--- config.mk ---
export PLATFORM = asap7
export DESIGN_NAME = ls_counter_param
export DESIGN_NICKNAME = d
export VERILOG_FILES = /design/src/rtl/ls_counter_param.sv
export SDC_FILE = /design/constraint.sdc
export NUM_CORES = 1
export LEC_CHECK = 0
export ABC_AREA = 1
export BUFFER_PORTS_ARGS = -buffer_cell BUFx2_ASAP7_75t_R
export CELL_PAD_IN_SITES_DETAIL_PLACEMENT = 2
export CELL_PAD_IN_SITES_GLOBAL_PLACEMENT = 2
export CORE_UTILIZATION = 33
export CORNER = WC
export DETAILED_ROUTE_END_ITERATION = 10
export PLACE_DENSITY_LB_ADDON = 0.05
export SYNTH_ARGS = -nofsm -noshare
export SYNTH_HDL_FRONTEND = slang
export SYNTH_SLANG_ARGS = --single-unit
--- constraint.sdc ---
# times in ps, capacitances in fF
create_clock -name clk -period 950 [get_ports clk]
set_clock_uncertainty 10 [all_clocks]
set_input_delay 0 -clock clk [delete_from_list [all_inputs] [get_ports clk]]
set_output_delay 0 -clock clk [all_outputs]
set_load 1 [all_outputs]
--- src/rtl/ls_counter_param.sv ---
// Parametrised cascadable up/down counter ('163 lineage): sync clear/load,
// modulo-MODULUS wrap or saturate, combinational rco, registered tc pulse.
module ls_counter_param #(
    parameter int     WIDTH    = 4,
    parameter longint MODULUS  = 16,
    parameter bit     SATURATE = 1'b0
) (
    input  logic             clk,
    input  logic             reset_n,
    input  logic             clear,
    input  logic             load,
    input  logic             ent,
    input  logic             enp,
    input  logic             up,
    input  logic [WIDTH-1:0] d,
    output logic [WIDTH-1:0] q,
    output logic             rco,
    output logic             tc_pulse
);

    generate
        if (WIDTH < 1 || WIDTH > 32) begin : g_bad_width
            $error("ls_counter_param: WIDTH must be 1..32");
        end
        if (MODULUS < 2 || MODULUS > (longint'(1) << WIDTH)) begin : g_bad_mod
            $error("ls_counter_param: MODULUS must be 2..2**WIDTH");
        end
    endgenerate

    localparam logic [WIDTH-1:0] MAXV = WIDTH'(MODULUS - 1);

    logic [WIDTH-1:0] count_q, count_d;
    logic             tc_q, tc_d;
    logic [WIDTH-1:0] term;
    logic             at_term;
    logic             step;

    assign term    = up ? MAXV : '0;
    assign at_term = (count_q == term);
    // Count step only when neither clear nor load wins the edge.
    assign step    = clear & load & ent & enp;

    always_comb begin
        count_d = count_q;
        if (!clear) begin
            count_d = '0;
        end else if (!load) begin
            count_d = (d > MAXV) ? MAXV : d;
        end else if (ent && enp) begin
            if (up) begin
                if (at_term) count_d = SATURATE ? count_q : '0;
                else         count_d = count_q + 1'b1;
            end else begin
                if (at_term) count_d = SATURATE ? count_q : MAXV;
                else         count_d = count_q - 1'b1;
            end
        end
    end

    // Fires on every enabled step at the end value, even when saturated.
    assign tc_d = step & at_term;

    always_ff @(posedge clk or negedge reset_n) begin
        if (!reset_n) begin
            count_q <= '0;
            tc_q    <= 1'b0;
        end else begin
            count_q <= count_d;
            tc_q    <= tc_d;
        end
    end

    assign q        = count_q;
    assign tc_pulse = tc_q;
    assign rco      = ent & at_term;

endmodule
==> results.cfg, run 1 <==
[yosys]
synthCells = 61
synth-seq-area-share_pct = 25.1
yosysTopAreaCell = DFFASRHQNx1
synthTopCellsByArea = DFFASRHQNx1 25%, OAI21x1 15%, NAND2x1 9.3%
synthesis.area_um2 = 7.54
synth.avg_cell_area_um2 = 0.124
synthArstFlopShare_pct = 100
synthTopCellsByCount = 10 x OAI21x1, 8 x NAND2x1, 6 x INVx1, 6 x NOR2x1
synth.most_common_cell = OAI21x1
synth-main-ff-cell = DFFASRHQNx1
synth_top_area_share_pct = 25.1
yosys_warnings = 1
ys_ff_latch = 5
synthDistinctLibCells = 21

[timing]
timing.hold.ws_ps = 2.34
hold_viol_final = 0
relSlewSlack_pct = 63.9
fin_tns_setup_ps = 0
max_freq_ghz = 2.63
tightest_slew_ps = 116
rsz0062_at_grt = false
drv_slew = 0
period_needed_ps = 380
setup_viol = 0
fin_crit_sh_pct = 40.0

[power]
p_per_area_mw_per_mm2 = 1620
power.leakage_nw = 112
seqPwrFrac_pct = 25.5
pwr-share-comb_pct = 43.6
netSwitchingPower_mw = 0.00676
p_int_mw = 0.0106
switching_share_pct = 38.7
ir_drop_v = 0.000476
p_clk_share_pct = 30.8

[setup_path]
slowest_delay_ps = 134
rr_startpoint = q[0]
worst_ep_arrival_time_ps = 370
crit_chain = INVx6 -> NOR2x2 -> NAND2x2 -> NAND2x1 -> OA21x2 -> AND2x4 -> BUFx2
crit_slowest_cell = DFFASRHQNx1
cp-startpoint = q[2]
endpoint_kind = output port
required_ps = 940
cp_max_fo = 5
criticalPathCategory = register to output port
critPathLaunchType = register
crit_family = flip-flops
crit_buf_inv = 2

[route]
wirelength_um = 185
dr.pass1.iters = 3
drt_iter0_drc = 11
vias = 638
wl_m3_um = 93
routedWlPerCell_um = 1.41
wl_m4_um = 15
drc = 0
drtAntennaViolNets = 0
viasPerCell = 4.87
wl_m2_um = 64

[die]
chipWidth_um = 6.78
die_y_um = 6.78
die-area_um2 = 46.0
rows = 17
ios = 17
start_util_pct = 34.6
core_um2 = 21.8

[global_routing]
grt_max_degree = 9
globalRouteOverflowTotal = 0
first_global_vias = 699
grt_pass1_wl_um = 311
grt_usage_pct = 5.87

[layout]
syn_to_final_growth_pct = 43.3
n_antenna_cell = 0
layout.nets = 109
drive_above_1_share_pct = 51.5

[clocking]
clock_latency_ps = 52
cts_setup_buffers = 0
cts_buffers = 3
clockBufferDepth = 2
root_buffer = BUFx2
path_clk_slew_ps = 20
clkSinkCount = 5
htree_levels = 1
cts_tree = built

[place]
globalplace.congestion = 0.475
hpwl_um = 137
io_buffers = 16

[min_path]
hold_path.class = input port to asynchronous set/reset pin

[outcome]
outcome = finished clean

[run]
cap_viol_max_count = 0
-- cell type report --
class	instances	area, um2
clock buffer	4	0.292
fill	169	11.0
inverter	9	0.539
multi-input combinational	44	4.68
sequential	5	1.90
tap	34	0.991
tie	5	0.219
timing repair buffer	30	2.19
-- routing by layer --
layer | global-route usage [%] | vias up | share of wire, %
M7 | 0 | - | 0
M6 | 0 | 0 | 0
M5 | 2.96 | 0 | 5.9
M4 | 2.79 | 13 | 8.1
M3 | 12.0 | 23 | 50
M2 | 11.0 | 344 | 35
M1 | - | 258 | -
-- flip-flops by register name (all words and copies together), names as in the netlist --
signal,count
q,4
tc_pulse,1
-- through the flow --
step	cells	instance area [um2]	total power, mW	utilization [%]	setup WS (ps)
5_1_grt	131	10.8	0.0184	49.5	555
3_5_place_dp	113	9.49	0.0113	43.5	627
2_1_floorplan	65	7.71	0.00984	-	635
6_report	131	10.8	0.0175	49.5	570
4_1_cts	131	10.8	0.0175	49.5	568
3_3_place_gp	113	9.49	0.0112	43.5	627
-- cell families (layout without fill, tap and decap cells) --
family	after synthesis	after routing	synth area share [%]
AO/OA/AOI/OAI	17	17	25.9
AND/OR/NAND/NOR	27	27	36.2
buffers and inverters	11	43	12.2
flip-flops	5	5	25.1
other	1	5	0.580
-- power by group through the flow --
stage | combinational, mW | clock [mW] | sequential [mW]
after floorplan | 0.00538 | 0 | 0.00446
after global placement | 0.00673 | 0 | 0.00450
after detailed placement | 0.00677 | 0 | 0.00452
after CTS | 0.00761 | 0.00545 | 0.00446
after global routing | 0.00808 | 0.00581 | 0.00449
final | 0.00763 | 0.00539 | 0.00446
-- layout by cell type (no fill, tap or decap) --
cell	count
NOR2x1	6
TIEHIx1	5
AOI21x1	3
INVx6	1
INVx4	1
OA21x2	2
DFFASRHQNx1	5
NAND3x1	1
NAND2x2	1
OAI21x1	10
NOR2x2	2
AND2x2	5
INVx1	6
AO22x2	1
NAND2x1	8
AND2x4	2
BUFx2	34
AO21x1	1
AND3x1	2
INVx3	1
-- worst register-to-register path, stage by stage, from the launching register on --
cell	delay, ps
DFFASRHQNx1	124
NOR2x2	43
NOR2x1	38
OAI21x1	28
AOI21x1	22
OAI21x1	21
BUFx2	28
-- path summary, 6_finish.rpt --
check / to / slack, ps / depth (start not counted)
max: rco / 570 / 7
min: q[2] / 2 / 4
max reg2reg: q[1] / 605 / 6
min reg2reg: q[3] / 123 / 3
max in group asynchronous: tc_pulse / 911 / 4
min in group clk: q[3] / 11 / 4
-- repair_timing --
| item | CTS | global route |
|---|---|---|
| gates resized for setup | 0 | 0 |
| endpoints found under the hold margin | 10 | 0 |
| hold buffers | 14 | 0 |
(Power assumes the default switching activity.)
==> run 2: changes to the inputs <==
--- a/config.mk
+++ b/config.mk
@@ -9,7 +9,7 @@
 export BUFFER_PORTS_ARGS = -buffer_cell BUFx2_ASAP7_75t_R
 export CELL_PAD_IN_SITES_DETAIL_PLACEMENT = 2
 export CELL_PAD_IN_SITES_GLOBAL_PLACEMENT = 2
-export CORE_UTILIZATION = 33
+export CORE_UTILIZATION = 28
 export CORNER = WC
 export DETAILED_ROUTE_END_ITERATION = 10
 export PLACE_DENSITY_LB_ADDON = 0.05
==> constraint.sdc (replaced) <==
# times in ps, capacitances in fF
create_clock -name clk -period 330 [get_ports clk]
set_clock_uncertainty 10 [all_clocks]
set_input_delay 0 -clock clk [delete_from_list [all_inputs] [get_ports clk]]
set_output_delay 0 -clock clk [all_outputs]
set_load 1 [all_outputs]
==> run 2 against run 1 <==
The flow now finishes with violations (negative setup slack). Utilization fell by 3.3 points. Global-route usage shrank 1.0 points. First-iteration DRC count is 82% lower. Critical path depth decreased by 1. Count of clock-buffer cells in the layout is the same. Sequential cell count did not move. Clock power rose to 2.8 times the previous value. Via count rose by 1.1%. Sequential power grew to 2.8 times the previous value. Non-clock buffer count increased by 8. Critical path type unchanged. Largest cell class unchanged.
==> results.cfg, run 2 (synthesized netlist as in run 1, its figures left out) <==
[place]
hpwl_um = 133
globalplace.congestion = 0.485
io_buffers = 16
place_inst = 115

[timing]
fin_crit_sh_pct = 107
tightest_slew_ps = 78.2
max_freq_ghz = 2.84
relSlewSlack_pct = 75.5
setup_viol = 1
drv_slew = 0
hold_viol_final = 0
period_needed_ps = 352
setup_ws_ps = -21.9
fin_tns_setup_ps = -21.9
rsz0062_at_grt = true

[die]
chipWidth_um = 7.19
rows = 18
start_util_pct = 30.2
die_y_um = 7.19
die-area_um2 = 51.7
core_um2 = 24.9
ios = 17

[route]
dr.pass1.iters = 2
vias = 645
viasPerCell = 4.57
drt_iter0_drc = 2
wl_m3_um = 91
wl_m4_um = 13
wirelength_um = 179
drtAntennaViolNets = 0
routedWlPerCell_um = 1.27
drc = 0
wl_m2_um = 67

[setup_path]
r2r_slack_ps = 2
criticalPathCategory = register to output port
cp_max_fo = 4
required_ps = 320
endpoint_kind = output port
worst_ep_arrival_time_ps = 342
critPathLaunchType = register

[global_routing]
grt_usage_pct = 4.83
grt_pass1_wl_um = 304
grt_max_degree = 9
first_global_vias = 699
globalRouteOverflowTotal = 0

[outcome]
violations = negative setup slack
outcome = finished, violations left

[power]
power.leakage_nw = 124
ir_drop_v = 0.00197
p_per_area_mw_per_mm2 = 4520
finalPower_mw = 0.0521

[layout]
n_antenna_cell = 0
drive_above_1_share_pct = 55.2
layout.nets = 117
layout_commonest_cell = BUFx2
final_cells = 141
final_cell_mix = 41 x BUFx2, 10 x OAI21x1, 8 x NAND2x1
syn_to_final_growth_pct = 52.8
largest_reg_flops = 4

[clocking]
path_clk_slew_ps = 20
clockBufferDepth = 2
cts_tree = built
clkSinkCount = 5
htree_levels = 1
cts_buffers = 3
root_buffer = BUFx2
clock_latency_ps = 52

[min_path]
hold_path.class = input port to asynchronous set/reset pin

[run]
cap_viol_max_count = 0
run 2: cell count changes in the layout (fill, tap and decap cells not counted), sizes merged:
cell  before  now
BUF       34   42
run 2: final cells by class:
class / count / area, um2
sequential: 5 / 1.90
tie: 5 / 0.219
fill: 188 / 13.4
tap: 36 / 1.05
timing repair buffer: 38 / 2.84
clock buffer: 4 / 0.292
inverter: 9 / 0.539
multi-input combinational: 44 / 4.68
run 2: timing repair:
item,4_1_cts,5_1_grt
setup buffers,8,0
hold buffers,14,0
gates resized for setup,2,0
endpoints found under the hold margin,10,0
cloned,0,0
endpoints found under the setup margin,2,3
pin swaps,4,3
run 2: layer usage:
metal	share of wire, %	global-route usage (%)	vias to the layer above
M7	0	0	-
M6	0	0	0
M5	3.4	0.921	0
M4	7.3	3.03	11
M3	51	10.2	22
M2	37	9.23	338
M1	-	-	274
run 2: worst paths after layout:
check / start / endpoint / cells after the start
hold reg to reg: q[3] / q[3] / 3
hold / removal: reset_n / q[0] / 4
setup reg to reg: q[0] / tc_pulse / 6
min in group clk: load / q[1] / 4
setup / recovery: q[0] / rco / 6
max in group asynchronous: reset_n / q[3] / 4
run 2: metrics by stage:
step / instance area (um2) / util [%] / hold WS [ps] / worst slack, ps
after global placement: 9.55 / 38.3 / -11.4 / 9.18
after floorplan: 7.71 / - / -38.2 / 15.1
after CTS: 11.5 / 46.2 / 0.00484 / -25.8
after global routing: 11.5 / 46.2 / 2.75 / -34.5
after detailed placement: 9.55 / 38.3 / -11.2 / 5.06
final: 11.5 / 46.2 / 1.02 / -21.9
run 2: critical path, stage by stage, from the launching register on:
cell and delay [ps]:
DFFASRHQNx1 115, AND2x2 52, NAND2x2 23, NAND2x1 15, OA21x2 30, AND2x4 30
BUFx6f 24
run 2: power by group:
part | total, mW | internal (mW) | switching, mW | leakage, nW
registers | 0.0123 | 0.0108 | 0.00150 | 10.2
logic | 0.0245 | 0.0123 | 0.0121 | 110
clock network | 0.0153 | 0.00944 | 0.00584 | 3.77
